The PDK used here is ASAP7 with modified .lib files: the timing, capacitance and power values were changed, while the .lef, .gds and wire RC files are unchanged. All results below are for the modified .lib, and differ from what the original PDK gives.

<file path="config.mk">
export PLATFORM = asap7
export DESIGN_NAME = disp_scan_ctrl
export DESIGN_NICKNAME = d
export VERILOG_FILES = /design/src/rtl/disp_scan_ctrl.sv
export SDC_FILE = /design/constraint.sdc
export NUM_CORES = 1
export LEC_CHECK = 0
export BC_NLDM_LIB_FILES = /design/modified/asap7sc7p5t_AO_RVT_FF_nldm_211120.lib /design/modified/asap7sc7p5t_INVBUF_RVT_FF_nldm_220122.lib /design/modified/asap7sc7p5t_OA_RVT_FF_nldm_211120.lib /design/modified/asap7sc7p5t_SIMPLE_RVT_FF_nldm_211120.lib /design/modified/asap7sc7p5t_SEQ_RVT_FF_nldm_220123.lib
export BUFFER_PORTS_ARGS = -buffer_cell BUFx4_ASAP7_75t_R
export CORE_MARGIN = 1.2
export CORE_UTILIZATION = 40
export CORNER = BC
export CTS_CLUSTER_SIZE = 25
export DETAILED_ROUTE_END_ITERATION = 12
export MAX_ROUTING_LAYER = M5
export SETUP_SLACK_MARGIN = 30.0
export SLEW_MARGIN = 20
export SYNTH_ARGS = -nofsm -noshare
export SYNTH_HDL_FRONTEND = slang
export SYNTH_SLANG_ARGS = --single-unit
</file>
<file path="constraint.sdc">
# times in ps, capacitances in fF
create_clock -name clk -period 222 [get_ports clk]
set_input_delay 44.4 -clock clk [delete_from_list [all_inputs] [get_ports clk]]
set_output_delay 44.4 -clock clk [all_outputs]
set_load 3 [all_outputs]
</file>
<file path="src/rtl/disp_scan_ctrl.sv">
// Multiplexed N-digit 7-segment scan controller with blanking guard and frame-synchronous shadow update.
// Optional leading-zero suppression: define DISP_LEADING_ZERO_BLANK_EN.
module disp_scan_ctrl #(
    parameter int N_DIGITS  = 4,
    parameter int PRESCALE  = 50000,
    parameter int BLANK_CYC = 16
) (
    input  logic                  clk,
    input  logic                  rst_n,
    input  logic                  en,
    input  logic [4*N_DIGITS-1:0] digits_i,
    input  logic                  upd_req,
    output logic                  upd_ack,
    output logic [3:0]            nib_o,
    output logic [N_DIGITS-1:0]   an_o,
    output logic                  frame_o
);

    localparam int CW = (PRESCALE > 1) ? $clog2(PRESCALE) : 1;
    localparam int IW = $clog2(N_DIGITS);
    localparam int SW = 4 * N_DIGITS;

    localparam logic [CW-1:0] CNT_LAST = CW'(PRESCALE - 1);
    localparam logic [CW-1:0] BLK_LAST = CW'(BLANK_CYC - 1);
    localparam logic [IW-1:0] IDX_LAST = IW'(N_DIGITS - 1);

    typedef enum logic [1:0] {
        IDLE,
        BLANK,
        SHOW
    } state_t;

    state_t              state_q, state_d;
    logic [IW-1:0]       idx_q, idx_d;
    logic [CW-1:0]       cnt_q, cnt_d;
    logic [SW-1:0]       shadow_q, shadow_d;
    logic [N_DIGITS-1:0] an_q, an_d;
    logic [3:0]          nib_q, nib_d;
    logic                ack_q, ack_d;
    logic                frame_q, frame_d;
    logic                cap;

    function automatic logic lz_dark(input logic [IW-1:0] idx,
                                     input logic [SW-1:0] sh);
`ifdef DISP_LEADING_ZERO_BLANK_EN
        return (idx != '0) && ((sh >> {idx, 2'b00}) == '0);
`else
        return 1'b0 & (|idx) & (|sh);
`endif
    endfunction

    always_comb begin
        state_d = state_q;
        idx_d   = idx_q;
        cnt_d   = cnt_q;
        unique case (state_q)
            IDLE: begin
                idx_d = '0;
                cnt_d = '0;
                if (en) state_d = BLANK;
            end
            BLANK: begin
                if (!en) begin
                    state_d = IDLE;
                    idx_d   = '0;
                    cnt_d   = '0;
                end else begin
                    cnt_d = cnt_q + CW'(1);
                    if (cnt_q == BLK_LAST) state_d = SHOW;
                end
            end
            SHOW: begin
                if (!en) begin
                    state_d = IDLE;
                    idx_d   = '0;
                    cnt_d   = '0;
                end else if (cnt_q == CNT_LAST) begin
                    state_d = BLANK;
                    cnt_d   = '0;
                    idx_d   = (idx_q == IDX_LAST) ? '0 : idx_q + IW'(1);
                end else begin
                    cnt_d = cnt_q + CW'(1);
                end
            end
            default: begin
                state_d = IDLE;
                idx_d   = '0;
                cnt_d   = '0;
            end
        endcase
    end

    // Outputs are registered from next-state, so they line up with the state they describe.
    // Shadow loads as the frame-end cycle begins; nib/an for that cycle still use the old frame.
    always_comb begin
        frame_d  = (state_d == SHOW) && (idx_d == IDX_LAST) &&
                   (cnt_d == CNT_LAST);
        cap      = upd_req && ((state_q == IDLE) || frame_d);
        ack_d    = cap;
        shadow_d = cap ? digits_i : shadow_q;
        nib_d    = '0;
        an_d     = '1;
        if (state_d != IDLE) nib_d = shadow_q[{idx_d, 2'b00} +: 4];
        if (state_d == SHOW && !lz_dark(idx_d, shadow_q)) an_d[idx_d] = 1'b0;
    end

    always_ff @(posedge clk or negedge rst_n) begin
        if (!rst_n) begin
            state_q  <= IDLE;
            idx_q    <= '0;
            cnt_q    <= '0;
            shadow_q <= '0;
            an_q     <= '1;
            nib_q    <= '0;
            ack_q    <= 1'b0;
            frame_q  <= 1'b0;
        end else begin
            state_q  <= state_d;
            idx_q    <= idx_d;
            cnt_q    <= cnt_d;
            shadow_q <= shadow_d;
            an_q     <= an_d;
            nib_q    <= nib_d;
            ack_q    <= ack_d;
            frame_q  <= frame_d;
        end
    end

    assign an_o    = an_q;
    assign nib_o   = nib_q;
    assign upd_ack = ack_q;
    assign frame_o = frame_q;

endmodule

</file>
<file path="asap7_excerpts/config.mk">
# From asap7/config.mk (excerpt)
# A value set with ?= is a default, which the design's own settings replace.
export DONT_USE_CELLS          = *x1p*_ASAP7* *xp*_ASAP7*
export DONT_USE_CELLS          += SDF* ICG*
export IO_PLACER_H             ?= M4
export IO_PLACER_V             ?= M5
export PLACE_DENSITY ?= 0.60
export MIN_ROUTING_LAYER       ?= M2
export MIN_CLK_ROUTING_LAYER   ?= M4
export MAX_ROUTING_LAYER       ?= M7
</file>
<file path="asap7_excerpts/tech.lef">
# From asap7/lef/asap7_tech_1x_201209.lef (excerpt)
LAYER M2
  TYPE ROUTING ;
  DIRECTION HORIZONTAL ;
  WIDTH 0.018 ;
  PITCH 0.045 0.036 ;
END M2
LAYER M3
  TYPE ROUTING ;
  DIRECTION VERTICAL ;
  PITCH 0.036 ;
  WIDTH 0.018 ;
END M3
LAYER M4
  TYPE ROUTING ;
  DIRECTION HORIZONTAL ;
  PITCH 0.048 ;
  WIDTH 0.024 ;
END M4
LAYER M5
  TYPE ROUTING ;
  DIRECTION VERTICAL ;
  PITCH 0.048 ;
  WIDTH 0.024 ;
END M5
LAYER M6
  TYPE ROUTING ;
  DIRECTION HORIZONTAL ;
  PITCH 0.064 ;
  WIDTH 0.032 ;
END M6
LAYER M7
  TYPE ROUTING ;
  DIRECTION VERTICAL ;
  PITCH 0.064 ;
  WIDTH 0.032 ;
  TYPE ROUTING ;
  DIRECTION VERTICAL ;
END M7
# From asap7/lef/asap7sc7p5t_28_R_1x_220121a.lef (excerpt)
SITE asap7sc7p5t
  CLASS CORE ;
  SIZE 0.054 BY 0.270 ;
END asap7sc7p5t
</file>
<file path="asap7_excerpts/setRC.tcl">
# From asap7/setRC.tcl (excerpt)
# kohm/um and fF/um, for estimates until the routed wires are extracted.
set_layer_rc -layer M2 -resistance 4.62311E-02 -capacitance 1.84542E-01
set_layer_rc -layer M3 -resistance 3.63251E-02 -capacitance 1.53955E-01
set_layer_rc -layer M4 -resistance 2.03083E-02 -capacitance 1.89434E-01
set_layer_rc -layer M5 -resistance 1.93005E-02 -capacitance 1.71593E-01
set_layer_rc -layer M6 -resistance 1.18619E-02 -capacitance 1.76146E-01
set_layer_rc -layer M7 -resistance 1.25311E-02 -capacitance 1.47030E-01
set_wire_rc -signal -resistance 3.23151E-02 -capacitance 1.73323E-01
set_wire_rc -clock -resistance 5.13971E-02 -capacitance 1.44549E-01
</file>
<file path="asap7_excerpts/modified/cells.lib">
/* modified .lib: these are not the original PDK's values */
/* Excerpt of the modified library that the flow read. Cells: for some kinds of gate, the type with
   the most total area after synthesis of the first run. Some cells of the worst setup path after
   synthesis of the first run are included. Delay tables are given for some arcs of that path, cut
   to the rows and columns near its slews and loads. Of an arc's conditions, only those that set its
   delay on the path are kept. Further tables are examples, with their first few index points only.
   All files have the units and conditions of the first. Other cells, attributes and tables are
   omitted. */
/* /design/modified/asap7sc7p5t_AO_RVT_FF_nldm_211120.lib (modified) */
library (asap7sc7p5t_AO_RVT_FF_nldm_211120) {
  delay_model : table_lookup;
  capacitive_load_unit (1,ff);
  leakage_power_unit : "1pW";
  time_unit : "1ps";
  voltage_unit : "1V";
  input_threshold_pct_fall : 50;
  input_threshold_pct_rise : 50;
  nom_voltage : 0.77;
  output_threshold_pct_fall : 50;
  output_threshold_pct_rise : 50;
  slew_lower_threshold_pct_fall : 10;
  slew_lower_threshold_pct_rise : 10;
  slew_upper_threshold_pct_fall : 90;
  slew_upper_threshold_pct_rise : 90;
  lu_table_template (delay_template_7x7_x1) {
    variable_1 : input_net_transition;
    variable_2 : total_output_net_capacitance;
  }
  power_lut_template (power_template_7x7_x1) {
    variable_1 : input_transition_time;
    variable_2 : total_output_net_capacitance;
  }
  cell (AOI221x1_ASAP7_75t_R) {
    area : 0.20412;
    leakage_power () {
      value : 88.7428;
    }
    pin (Y) {
      direction : output;
      function : "(!A1 * !B1 * !C) + (!A1 * !B2 * !C) + (!A2 * !B1 * !C) + (!A2 * !B2 * !C)";
      timing () {
        related_pin : "A1";
        timing_sense : negative_unate;
        timing_type : combinational;
        cell_rise (delay_template_7x7_x1) {
          index_1 ("5, 10");
          index_2 ("0.72, 1.44, 2.88");
          values ( \
            "9.13514, 11.6223, 16.5141", \
            "10.0445, 12.5631, 17.4757" \
          );
        }
      }
      internal_power () {
        related_pin : "C";
        when : "(!A1 * !A2 * !B1 * !B2)";
        rise_power (power_template_7x7_x1) {
          index_1 ("5, 10");
          index_2 ("0.72, 1.44, 2.88");
          values ( \
            "0.36987, 0.374377, 0.378276", \
            "0.360832, 0.365493, 0.367669" \
          );
        }
      }
    }
    pin (A1) {
      direction : input;
      capacitance : 1.0342;
      rise_capacitance : 1.01612;
      fall_capacitance : 1.0342;
    }
    pin (A2) {
      direction : input;
      capacitance : 0.985492;
      rise_capacitance : 0.974913;
      fall_capacitance : 0.985492;
    }
    pin (B1) {
      direction : input;
      capacitance : 1.03674;
      rise_capacitance : 1.02022;
      fall_capacitance : 1.03674;
    }
    pin (B2) {
      direction : input;
      capacitance : 0.99343;
      rise_capacitance : 0.983625;
      fall_capacitance : 0.99343;
    }
    pin (C) {
      direction : input;
      capacitance : 1.01054;
      rise_capacitance : 1.01054;
      fall_capacitance : 1.0093;
    }
  }
}
/* /design/modified/asap7sc7p5t_INVBUF_RVT_FF_nldm_220122.lib (modified) */
library (asap7sc7p5t_INVBUF_RVT_FF_nldm_211120) {
  lu_table_template (delay_template_7x7_x1) {
    variable_1 : input_net_transition;
    variable_2 : total_output_net_capacitance;
  }
  cell (BUFx2_ASAP7_75t_R) {
    area : 0.0729;
    leakage_power () {
      value : 200.051;
    }
    pin (Y) {
      direction : output;
      function : "A";
      timing () {
        related_pin : "A";
        timing_sense : positive_unate;
        timing_type : combinational;
        cell_rise (delay_template_7x7_x1) {
          index_1 ("5, 10");
          index_2 ("5.76, 11.52");
          values ( \
            "12.703, 17.8246", \
            "13.7184, 18.8391" \
          );
        }
      }
    }
    pin (A) {
      direction : input;
      capacitance : 0.542419;
      rise_capacitance : 0.542419;
      fall_capacitance : 0.542104;
    }
  }
  cell (INVx1_ASAP7_75t_R) {
    area : 0.04374;
    leakage_power () {
      value : 75.0173;
    }
    pin (Y) {
      direction : output;
      function : "!A";
      timing () {
        related_pin : "A";
        timing_sense : negative_unate;
        timing_type : combinational;
        cell_rise (delay_template_7x7_x1) {
          index_1 ("5, 10");
          index_2 ("0.72, 1.44, 2.88");
          values ( \
            "4.94214, 6.82132, 10.5011", \
            "6.34855, 8.42151, 12.0847" \
          );
        }
      }
    }
    pin (A) {
      direction : input;
      capacitance : 0.635856;
      rise_capacitance : 0.635821;
      fall_capacitance : 0.635856;
    }
  }
}
/* /design/modified/asap7sc7p5t_OA_RVT_FF_nldm_211120.lib (modified) */
library (asap7sc7p5t_OA_RVT_FF_nldm_211120) {
  lu_table_template (delay_template_7x7_x1) {
    variable_1 : input_net_transition;
    variable_2 : total_output_net_capacitance;
  }
  cell (OA21x2_ASAP7_75t_R) {
    area : 0.10206;
    leakage_power () {
      value : 323.213;
    }
    pin (Y) {
      direction : output;
      function : "(A1 * B) + (A2 * B)";
    }
    pin (A1) {
      direction : input;
      capacitance : 0.742028;
      rise_capacitance : 0.732144;
      fall_capacitance : 0.742028;
    }
    pin (A2) {
      direction : input;
      capacitance : 0.778188;
      rise_capacitance : 0.778188;
      fall_capacitance : 0.778105;
    }
    pin (B) {
      direction : input;
      capacitance : 0.763585;
      rise_capacitance : 0.763585;
      fall_capacitance : 0.755102;
    }
  }
  cell (OA22x2_ASAP7_75t_R) {
    area : 0.1458;
    pin (Y) {
      direction : output;
      function : "(A1 * B1) + (A1 * B2) + (A2 * B1) + (A2 * B2)";
      timing () {
        related_pin : "A2";
        timing_sense : positive_unate;
        timing_type : combinational;
        when : "(!A1 * B1 * !B2)";
        cell_rise (delay_template_7x7_x1) {
          index_1 ("20, 40");
          index_2 ("1.44, 2.88, 5.76");
          values ( \
            "13.8556, 15.5815, 18.5252", \
            "16.6622, 18.426, 21.4286" \
          );
        }
      }
    }
    pin (A1) {
      direction : input;
      capacitance : 0.732977;
      rise_capacitance : 0.723803;
      fall_capacitance : 0.732977;
    }
    pin (A2) {
      direction : input;
      capacitance : 0.779509;
      rise_capacitance : 0.779146;
      fall_capacitance : 0.779509;
    }
    pin (B1) {
      direction : input;
      capacitance : 0.675844;
      rise_capacitance : 0.675844;
      fall_capacitance : 0.67543;
    }
    pin (B2) {
      direction : input;
      capacitance : 0.741847;
      rise_capacitance : 0.741847;
      fall_capacitance : 0.733945;
    }
  }
}
/* /design/modified/asap7sc7p5t_SIMPLE_RVT_FF_nldm_211120.lib (modified) */
library (asap7sc7p5t_SIMPLE_RVT_FF_nldm_250407) {
  lu_table_template (delay_template_7x7) {
    variable_1 : input_net_transition;
    variable_2 : total_output_net_capacitance;
  }
  power_lut_template (power_template_7x7) {
    variable_1 : input_transition_time;
    variable_2 : total_output_net_capacitance;
  }
  cell (AND2x2_ASAP7_75t_R) {
    area : 0.08748;
    cell_leakage_power : 178.21;
    leakage_power () {
      value : 178.21;
    }
    pin (Y) {
      direction : output;
      function : "(A * B)";
      internal_power () {
        related_pin : "B";
        rise_power (power_template_7x7) {
          index_1 ("5, 10");
          index_2 ("1.44, 2.88");
          values ( \
            "0.883535, 0.91304", \
            "0.870175, 0.895965" \
          );
        }
      }
    }
    pin (A) {
      direction : input;
      capacitance : 0.661667;
      rise_capacitance : 0.661667;
      fall_capacitance : 0.648456;
    }
    pin (B) {
      direction : input;
      capacitance : 0.675103;
      rise_capacitance : 0.674083;
      fall_capacitance : 0.675103;
    }
  }
  cell (AND4x1_ASAP7_75t_R) {
    area : 0.10206;
    pin (Y) {
      direction : output;
      function : "(A * B * C * D)";
      timing () {
        related_pin : "A";
        timing_sense : positive_unate;
        timing_type : combinational;
        cell_rise (delay_template_7x7) {
          index_1 ("5, 10, 20");
          index_2 ("0.72, 1.44");
          values ( \
            "20.7474, 23.8924", \
            "22.0092, 25.1527", \
            "24.8336, 27.9629" \
          );
        }
      }
    }
    pin (A) {
      direction : input;
      capacitance : 0.76938;
      rise_capacitance : 0.767974;
      fall_capacitance : 0.76938;
    }
    pin (B) {
      direction : input;
      capacitance : 0.718215;
      rise_capacitance : 0.718215;
      fall_capacitance : 0.70588;
    }
    pin (C) {
      direction : input;
      capacitance : 0.71617;
      rise_capacitance : 0.71617;
      fall_capacitance : 0.702739;
    }
    pin (D) {
      direction : input;
      capacitance : 0.737166;
      rise_capacitance : 0.737166;
      fall_capacitance : 0.722882;
    }
  }
  cell (NAND2x2_ASAP7_75t_R) {
    area : 0.1458;
    cell_leakage_power : 188.401;
    leakage_power () {
      value : 188.401;
    }
    pin (Y) {
      direction : output;
      function : "(!A) + (!B)";
      timing () {
        related_pin : "A";
        timing_sense : negative_unate;
        timing_type : combinational;
        cell_rise (delay_template_7x7) {
          index_1 ("5, 10");
          index_2 ("1.44, 2.88");
          values ( \
            "7.16307, 9.03948", \
            "8.69422, 10.582" \
          );
        }
      }
    }
    pin (A) {
      direction : input;
      capacitance : 2.16206;
      rise_capacitance : 2.16206;
      fall_capacitance : 2.09728;
    }
    pin (B) {
      direction : input;
      capacitance : 2.28841;
      rise_capacitance : 2.28449;
      fall_capacitance : 2.28841;
    }
  }
  cell (NOR3x1_ASAP7_75t_R) {
    area : 0.16038;
    cell_leakage_power : 115.398;
    leakage_power () {
      value : 115.398;
    }
    pin (Y) {
      direction : output;
      function : "(!A * !B * !C)";
      timing () {
        related_pin : "A";
        timing_sense : negative_unate;
        timing_type : combinational;
        cell_rise (delay_template_7x7) {
          index_1 ("5, 10");
          index_2 ("0.72, 1.44, 2.88");
          values ( \
            "4.84633, 6.33742, 9.20397", \
            "5.83062, 7.34168, 10.2163" \
          );
        }
      }
    }
    pin (A) {
      direction : input;
      capacitance : 1.43523;
      rise_capacitance : 1.43523;
      fall_capacitance : 1.43052;
    }
    pin (B) {
      direction : input;
      capacitance : 1.39649;
      rise_capacitance : 1.34722;
      fall_capacitance : 1.39649;
    }
    pin (C) {
      direction : input;
      capacitance : 1.3572;
      rise_capacitance : 1.30257;
      fall_capacitance : 1.3572;
    }
  }
  cell (OR3x1_ASAP7_75t_R) {
    area : 0.08748;
    pin (Y) {
      direction : output;
      function : "(A) + (B) + (C)";
      timing () {
        related_pin : "C";
        timing_sense : positive_unate;
        timing_type : combinational;
        cell_rise (delay_template_7x7) {
          index_1 ("10, 20, 40");
          index_2 ("0.72, 1.44, 2.88");
          values ( \
            "8.06735, 9.43716, 11.9982", \
            "9.58055, 10.9696, 13.5448", \
            "11.5703, 12.9527, 15.5212" \
          );
        }
      }
    }
    pin (A) {
      direction : input;
      capacitance : 0.653695;
      rise_capacitance : 0.653695;
      fall_capacitance : 0.652467;
    }
    pin (B) {
      direction : input;
      capacitance : 0.613187;
      rise_capacitance : 0.60146;
      fall_capacitance : 0.613187;
    }
    pin (C) {
      direction : input;
      capacitance : 0.646268;
      rise_capacitance : 0.633163;
      fall_capacitance : 0.646268;
    }
  }
  cell (OR4x1_ASAP7_75t_R) {
    area : 0.10206;
    cell_leakage_power : 122.922;
    leakage_power () {
      value : 122.922;
    }
    pin (Y) {
      direction : output;
      function : "(A) + (B) + (C) + (D)";
    }
    pin (A) {
      direction : input;
      capacitance : 0.65693;
      rise_capacitance : 0.65693;
      fall_capacitance : 0.65538;
    }
    pin (B) {
      direction : input;
      capacitance : 0.613645;
      rise_capacitance : 0.602144;
      fall_capacitance : 0.613645;
    }
    pin (C) {
      direction : input;
      capacitance : 0.612334;
      rise_capacitance : 0.599666;
      fall_capacitance : 0.612334;
    }
    pin (D) {
      direction : input;
      capacitance : 0.630443;
      rise_capacitance : 0.61667;
      fall_capacitance : 0.630443;
    }
  }
  cell (TIEHIx1_ASAP7_75t_R) {
    area : 0.04374;
    cell_leakage_power : 1.16754;
    leakage_power () {
      value : 1.16754;
    }
    pin (H) {
      direction : output;
      function : "1";
    }
  }
  cell (XNOR2x2_ASAP7_75t_R) {
    area : 0.16038;
    cell_leakage_power : 230.004;
    leakage_power () {
      value : 230.004;
    }
    pin (Y) {
      direction : output;
      function : "(A * B) + (!A * !B)";
      timing () {
        related_pin : "A";
        timing_sense : non_unate;
        timing_type : combinational;
        cell_rise (delay_template_7x7) {
          index_1 ("5, 10, 20");
          index_2 ("1.44, 2.88");
          values ( \
            "12.4412, 13.8016", \
            "13.1344, 14.4981", \
            "14.3477, 15.7097" \
          );
        }
      }
    }
    pin (A) {
      direction : input;
      capacitance : 1.14717;
      rise_capacitance : 1.14038;
      fall_capacitance : 1.14717;
    }
    pin (B) {
      direction : input;
      capacitance : 1.0752;
      rise_capacitance : 1.0752;
      fall_capacitance : 0.97331;
    }
  }
}
/* /design/modified/asap7sc7p5t_SEQ_RVT_FF_nldm_220123.lib (modified) */
library (asap7sc7p5t_SEQ_RVT_FF_nldm_220123) {
  lu_table_template (delay_template_7x7) {
    variable_1 : input_net_transition;
    variable_2 : total_output_net_capacitance;
  }
  power_lut_template (passive_power_template_7x1) {
    variable_1 : input_transition_time;
  }
  cell (DFFASRHQNx1_ASAP7_75t_R) {
    area : 0.37908;
    leakage_power () {
      value : 240.245;
    }
    pin (QN) {
      direction : output;
      function : "IQN";
      timing () {
        related_pin : "CLK";
        timing_sense : non_unate;
        timing_type : rising_edge;
        cell_rise (delay_template_7x7) {
          index_1 ("5, 10, 20");
          index_2 ("0.72, 1.44");
          values ( \
            "26.2302, 28.7378", \
            "27.3059, 29.8207", \
            "29.2284, 31.7435" \
          );
        }
      }
    }
    pin (CLK) {
      direction : input;
      capacitance : 0.457868;
      rise_capacitance : 0.457868;
      fall_capacitance : 0.457692;
      internal_power () {
        when : "(!D * !RESETN * !SETN * !QN)";
        rise_power (passive_power_template_7x1) {
          index_1 ("5, 10, 20");
          values ( \
            "0.35457, 0.34944, 0.34447" \
          );
        }
      }
    }
    pin (D) {
      direction : input;
      capacitance : 0.56732;
      rise_capacitance : 0.56732;
      fall_capacitance : 0.564665;
    }
    pin (RESETN) {
      direction : input;
      capacitance : 0.730647;
      rise_capacitance : 0.730647;
      fall_capacitance : 0.728276;
    }
    pin (SETN) {
      direction : input;
      capacitance : 1.05966;
      rise_capacitance : 1.05752;
      fall_capacitance : 1.05966;
    }
    ff (IQN,IQNN) {
      clear : "!SETN";
      clocked_on : "CLK";
      next_state : "!D";
      preset : "!RESETN";
    }
  }
}
</file>
# results with the modified .lib
# The excerpt's cells in the synthesized netlist of the first run
# synth_cells_by_type
lib_cell,count,total_area_um2
DFFASRHQNx1,46,17.438
AND2x2,33,2.887
AOI221x1,13,2.654
OR4x1,22,2.245
INVx1,45,1.968
OR3x1,20,1.750
NAND2x2,11,1.604
BUFx2,17,1.239
AND4x1,8,0.816
OA21x2,8,0.816
NOR3x1,4,0.642
XNOR2x2,4,0.642
OA22x2,1,0.146
TIEHIx1,1,0.044
other types (26),124,13.880
total,357,48.770

# Worst setup path after synthesis of the first run, arc by arc
# Ideal clock, no wire load.
# synth_path_start
path_type,input-to-reg
port_arrival_ps,44.4
# synth_arcs
lib_cell,pins,edges,input_slew_ps,fanout,output_load_fF,arc_delay_ps,t_out_ps
BUFx2,A to Y,rise to rise,0.0,7,5.99,11.9,56.3
AND3x1,A to Y,rise to rise,13.6,4,4.91,33.7,90.0
OA22x2,A2 to Y,rise to rise,36.1,1,1.25,15.9,105.9
BUFx6f,A to Y,rise to rise,5.9,7,7.48,9.3,115.1
AND4x1,B to Y,rise to rise,7.2,1,0.66,22.3,137.4
AND5x1,E to Y,rise to rise,10.9,3,1.90,36.3,173.8
OR3x1,C to Y,rise to rise,20.8,1,0.77,9.7,183.5
AND4x1,A to Y,rise to rise,4.9,1,0.57,20.1,203.6
# synth_capture
arrival_ps,203.6
required_ps,211.4
slack_ps,7.8

# results with the modified .lib
==> flow_metrics.tcl, run 1 <==
set metrics [dict create \
    synthCells 357 \
    avgViaCountPerCell 6.77 \
    skew_final_ps 2.67 \
    critPathCaptureType "flip-flop" \
    seq_cells_post_synth 46 \
    area.growth.synth_to_final_pct 25.2 \
    hold_buffers 0 \
    yosysUniqueCellTypes 40 \
    cts.sinks 46 \
    detail_route.wirelength_um 1070 \
    unrepaired_setup_endpoints_after_global_routing "yes" \
    chipHeight_um 13.4 \
    route.m4.wl_um 55 \
    avgSynthCellArea_sq_um 0.137 \
    initial_utilization_pct 41.2 \
    fin_nets 487 \
    clk-insertion-delay-late_ps 29 \
    route.m3.wl_um 543 \
    route.vias.total 3712 \
    instances_no_fill 548 \
    critPathArrivalTime_ps 223 \
    timing_worst_setup_path_type "flip-flop to flip-flop" \
    max_slew.worst_pin.slew_ps 100 \
    synth_async_sr_flop_share_pct 100 \
    number_of_placed_instances_taps_included 513 \
    cts_buffers 5 \
    crit_required_ps 240 \
    global_route.usage.total_pct 9.55 \
    max-slew-margin-rel_pct 68.7 \
    route.detailed.drc 0 \
    crit_family "simple AND/OR/NAND/NOR gates" \
    first_global_vias 3520 \
    core_sq_um 118 \
    htree_num_levels 2 \
    final-hold-violation-count 0 \
    firstDrtPassIters 4 \
    io-pin-count 30 \
    drtIter0Drc 168 \
    synth_area_leaders "DFFASRHQNx1 (36%), AND2x2 (5.9%), AOI221x1 (5.4%)" \
    finalMaxSlewViolations 0 \
    clkSlewWorstSetupHoldPaths_ps 14 \
    synthDominantCellAreaShare_pct 35.8 \
    yosys-top-cells-count "DFFASRHQNx1 (46), INVx1 (45), AND2x2 (33)" \
    crit_buf_inv 2 \
    n_antenna_cell 0 \
    postLayoutCoreUtil_pct 51.6 \
    wl_per_cell_um 1.95 \
    irDropWorstVdd_v 0.00736 \
    synthDominantAreaCellType "DFFASRHQNx1" \
    cap_viol_max_count 0 \
    cts_tree "built" \
    critPathSlowestCell "DFFASRHQNx1" \
    grt_overflow_total 0 \
    synth.cell_area_sq_um 48.8 \
    row_count 40 \
    grt_pass1_wl_um 1730 \
    powerDensity_mw_per_mm2 11000 \
    die-area_sq_um 181 \
    num-fill-cells 639 \
    gp_routability_congestion 0.589 \
    crit_fanout 6 \
    port_buffers 29 \
    cp_cell_sequence "OR5x2 -> BUFx3 -> OA21x2 -> OR4x1 -> OR3x1 -> OR5x2 -> BUFx6f -> NAND2x2 -> AND3x2" \
    detailed_place_hpwl_um 739 \
    synth_sequential_area_ratio_pct 35.8 \
    post-route-period-util_pct 92.2 \
    die_x_um 13.4 \
    crit_top_cell "OR5x2" \
    cts_root_buffer "BUFx4" \
    min_delay_worst_type "input pin to async pin" \
    synthesis.yosys.warnings 1 \
    cpPeakStageDelay_ps 36 \
    wl_m2_um 448 \
    power_leakage_nw 73.2 \
    most_common_flop_cell_mapped_by_yosys "DFFASRHQNx1" \
    post-synth-top-count-cell "DFFASRHQNx1" \
    setup_tns_ps 0 \
    cts_max_path_buffers 2 \
    status "complete, no violations" \
    period_minus_slack_ps 205 \
    drt.antenna.violating_nets 0 \
    fmax_mhz 4890 \
    grt_max_degree 47 \
    setup.worst_path.start_class "flip-flop" \
    setup-violations-final 0 \
    drive_above_1_share_pct 41.2 \
]
## report_power, final
group	total [W]	switching (W)	leakage, nW	internal (W)
Sequential	0.000245	0.0000138	6.16	0.000231
Clock	0.000229	0.000100	1.51	0.000129
Combinational	0.000200	0.0000806	65.6	0.000120
Total	0.000674	0.000194	73.2	0.000480
## state kept, by name, indices dropped and copies added, names as in the netlist
register and flops:
cnt_q 16, shadow_q 16, an_o 4, nib_o 4, idx_q 2, state_q 2, frame_o 1, upd_ack 1
## final timing paths
check | slack, ps | to | depth (start not counted) | from
worst max-delay path | 17 | shadow_q[4] | 9 | cnt_q[0]
max in group asynchronous | 172 | cnt_q[13] | 1 | rst_n
worst max register to register | 17 | shadow_q[4] | 9 | cnt_q[0]
min in group clk | 32 | state_q[0] | 2 | en
worst min-delay path | 22 | state_q[0] | 1 | rst_n
worst min register to register | 37 | nib_o[0] | 2 | shadow_q[8]
## metal layers
metal | track usage [%] | up-vias | share of wire, %
M5 | 1.63 | 0 | 1.9
M4 | 1.41 | 21 | 5.1
M7 | - | - | 0
M3 | 14.8 | 148 | 51
M2 | 17.8 | 2116 | 42
M1 | - | 1427 | -
M6 | - | 0 | 0
## per-stage QoR
| step | total power (W) | hold slack, ps | worst slack (ps) | cell area, sq um |
|---|---|---|---|---|
| floorplan | 0.000394 | 26.1 | 15.0 | 51.1 |
| global placement | 0.000430 | 37.4 | 11.7 | 56.4 |
| detailed placement | 0.000432 | 38.0 | 11.0 | 56.4 |
| CTS | 0.000677 | 28.1 | 17.3 | 60.2 |
| global route | 0.000695 | 25.1 | 13.2 | 61.1 |
| finish | 0.000674 | 22.1 | 17.4 | 61.1 |
## area by class of cell
class	instances	area [sq um]	share of cell area, %
sequential	46	17.4	28.6
clock buffer	7	0.758	1.24
inverter	48	2.20	3.60
multi-input combinational	236	27.8	45.5
tap	80	2.33	3.82
timing repair buffer	84	8.46	13.8
clock inverter	1	0.102	0.167
tie	46	2.01	3.29
## worst reg2reg max path, stage by stage, from the launching register on
cell and delay [ps]:
DFFASRHQNx1 36, OR5x2 30, BUFx3 10, OA21x2 11
OR4x1 17, OR3x1 14, OR5x2 32, BUFx6f 14
NAND2x2 8, AND3x2 21
## cell usage in the layout (no fill, tap or decap), types with 13 or more instances in the layout
master / count
BUFx3: 43
BUFx4: 34
DFFASRHQNx1: 46
AND3x1: 26
AND2x2: 26
OR4x1: 22
OR3x1: 18
TIEHIx1: 46
AOI221x1: 13
AO21x1: 13
INVx1: 43
NAND2x2: 13
## repair_timing
item,CTS,global route
endpoints found under the setup margin,22,22
resized for setup,26,8
cloned,3,1
pin swaps,23,11
setup buffers,19,4
## cells by family (layout without fill, tap and decap cells)
kind of cell,Yosys count,in the layout,synth area share (%)
AOI/OAI and AO/OA,56,56,16.8
xor gates and xnor gates,8,8,2.63
buffers and inverters,74,140,9.42
DFF,46,46,35.8
other,1,46,0.0897
and+or+nand+nor,172,172,35.3
Note: power is estimated with default switching activity, not from simulation.
==> run 2, diff against run 1 <==
--- a/config.mk
+++ b/config.mk
@@ -15,2 +15,3 @@
 export MAX_ROUTING_LAYER = M5
+export PLACE_DENSITY = 0.68
 export SETUP_SLACK_MARGIN = 30.0
--- a/constraint.sdc
+++ b/constraint.sdc
@@ -4,2 +4,2 @@
 set_output_delay 44.4 -clock clk [all_outputs]
-set_load 3 [all_outputs]
+set_load 0.5 [all_outputs]
# results with the modified .lib
==> flow_metrics.tcl, run 2 (synthesis results as in run 1) <==
set metrics [dict create \
    drt.antenna.violating_nets 0 \
    period_minus_slack_ps 207 \
    grt_max_degree 47 \
    unrepaired_setup_endpoints_after_global_routing "yes" \
    route.m4.wl_um 87 \
    first_global_vias 3619 \
    wl_m2_um 424 \
    cp_cell_sequence "OR4x2 -> BUFx6f -> OA211x2 -> AO21x1 -> OR4x1 -> OR5x2 -> BUFx12f -> NAND2x2 -> AND3x2" \
    io-pin-count 30 \
    drtIter0Drc 87 \
    most_common_cell_after_layout_fill_and_taps_aside "BUFx3" \
    firstDrtPassIters 4 \
    final_cell_area_sq_um 63.1 \
    avgViaCountPerCell 6.75 \
    route.detailed.drc 0 \
    cts.sinks 46 \
    placement.cell_area_sq_um 56.7 \
    mostFrequentLayoutCells "BUFx3 (63), DFFASRHQNx1 (46), TIEHIx1 (46), INVx1 (43), BUFx4 (34)" \
    setup_tns_ps 0 \
    setup.worst_path.start_class "flip-flop" \
    irDropWorstVdd_v 0.00472 \
    critPathSlowestCell "DFFASRHQNx1" \
    place_ws_ps 5.23 \
    clk-insertion-delay-late_ps 28 \
    skew_final_ps 2.05 \
    r2r_slack_ps 15 \
    cts_tree "built" \
    crit_required_ps 240 \
    setup-violations-final 0 \
    power_leakage_nw 80.3 \
    detail_route.wirelength_um 1100 \
    largest_registers "cnt_q: 16 flops, shadow_q: 16 flops" \
    crit_buf_inv 2 \
    route.m3.wl_um 565 \
    grt_overflow_total 0 \
    port_buffers 29 \
    fin_nets 509 \
    crit_fanout 6 \
    rr_endpoint "shadow_q[1]" \
    r2r.worst_path.cells 9 \
    critical_path.reg2reg.startpoint "cnt_q[0]" \
    timing_worst_setup_path_type "flip-flop to flip-flop" \
    status "complete, no violations" \
    finalMaxSlewViolations 0 \
    max_slew.worst_pin.slew_ps 91.5 \
    number_of_placed_instances_taps_included 517 \
    cts_max_path_buffers 2 \
    final_critical_path_setup_slack_ps 14.7 \
    clkSlewWorstSetupHoldPaths_ps 13 \
    grt_pass1_wl_um 1780 \
    gp_routability_congestion 0.637 \
    cpPeakStageDelay_ps 34 \
    row_count 40 \
    min_delay_worst_type "input pin to async pin" \
    chipHeight_um 13.4 \
    n_antenna_cell 0 \
    die-area_sq_um 181 \
    postLayoutCoreUtil_pct 53.3 \
    critical_path_cell_count 9 \
    crit_family "simple AND/OR/NAND/NOR gates" \
    global_route.usage.total_pct 9.85 \
    final-hold-violation-count 0 \
    cap_viol_max_count 0 \
    area.growth.synth_to_final_pct 29.4 \
    detailed_place_hpwl_um 747 \
    die_x_um 13.4 \
    max-slew-margin-rel_pct 71.4 \
    core_sq_um 118 \
    drive_above_1_share_pct 43.7 \
    instances_no_fill 570 \
    critPathArrivalTime_ps 225 \
    wl_per_cell_um 1.93 \
    critPathCaptureType "flip-flop" \
    cts_buffers 5 \
    htree_num_levels 2 \
    fmax_mhz 4820 \
    post-route-period-util_pct 93.4 \
    powerDensity_mw_per_mm2 10300 \
    route.vias.total 3845 \
    initial_utilization_pct 41.2 \
    cts_root_buffer "BUFx4" \
]
## run 2: changes by cell type in the layout (fill, tap and decap cells not counted), moves of 2 or more
cell	before	now
BUFx3	43	63
NAND2x2	13	15
BUFx6f	8	11
NAND2x1	12	10
## run 2: stage by stage
step           hold slack (ps)  power, W
2_1_floorplan             26.1  0.000391
3_3_place_gp              37.6  0.000429
3_5_place_dp              38.2  0.000431
4_1_cts                   27.0  0.000642
5_1_grt                   25.7  0.000671
6_report                  24.3  0.000653
## run 2: how the worst max path moves through the flow
stage | startpoint | endpoint | slack, ps
after global routing | state_q[1] | shadow_q[1] | 11
after detailed placement | cnt_q[4] | shadow_q[1] | 5
after global placement | cnt_q[1] | upd_ack | 6
after floorplan | cnt_q[0] | shadow_q[12] | 15
after CTS | cnt_q[4] | shadow_q[0] | 17
final | cnt_q[0] | shadow_q[1] | 15
## run 2: per-layer routing
| layer | share of wire [%] | vias up | global-route usage [%] |
|---|---|---|---|
| M5 | 2.0 | 0 | 1.56 |
| M2 | 39 | 2125 | 17.4 |
| M7 | 0 | - | - |
| M3 | 51 | 220 | 16.1 |
| M6 | 0 | 0 | - |
| M1 | - | 1471 | - |
| M4 | 7.9 | 29 | 1.54 |
## run 2: timing repair
action                     CTS  global route
setup endpoints to repair   24            23
setup buffers               33             7
resized for setup           31            15
gates cloned                 4             1
hold buffers                 0             0
pin swaps                   29            33
## run 2: layout make-up
cell class	count	area, sq um
clock buffer	7	0.656
clock inverter	1	0.0729
timing repair buffer	106	10.5
tap	80	2.33
inverter	48	2.22
tie	46	2.01
multi-input combinational	236	27.9
sequential	46	17.4
fill	621	55.3
## run 2: worst register-to-register path, stage by stage (launching register included)
cell and delay [ps]:
DFFASRHQNx1 34, OR4x2 23, BUFx6f 9, OA211x2 17
AO21x1 17, OR4x1 18, OR5x2 34, BUFx12f 13
NAND2x2 11, AND3x2 21
## run 2: where the power goes
part	internal [W]	switching, W	total [W]
Sequential	0.000231	0.0000138	0.000245
Combinational	0.000125	0.0000794	0.000205
Clock	0.000105	0.0000978	0.000203
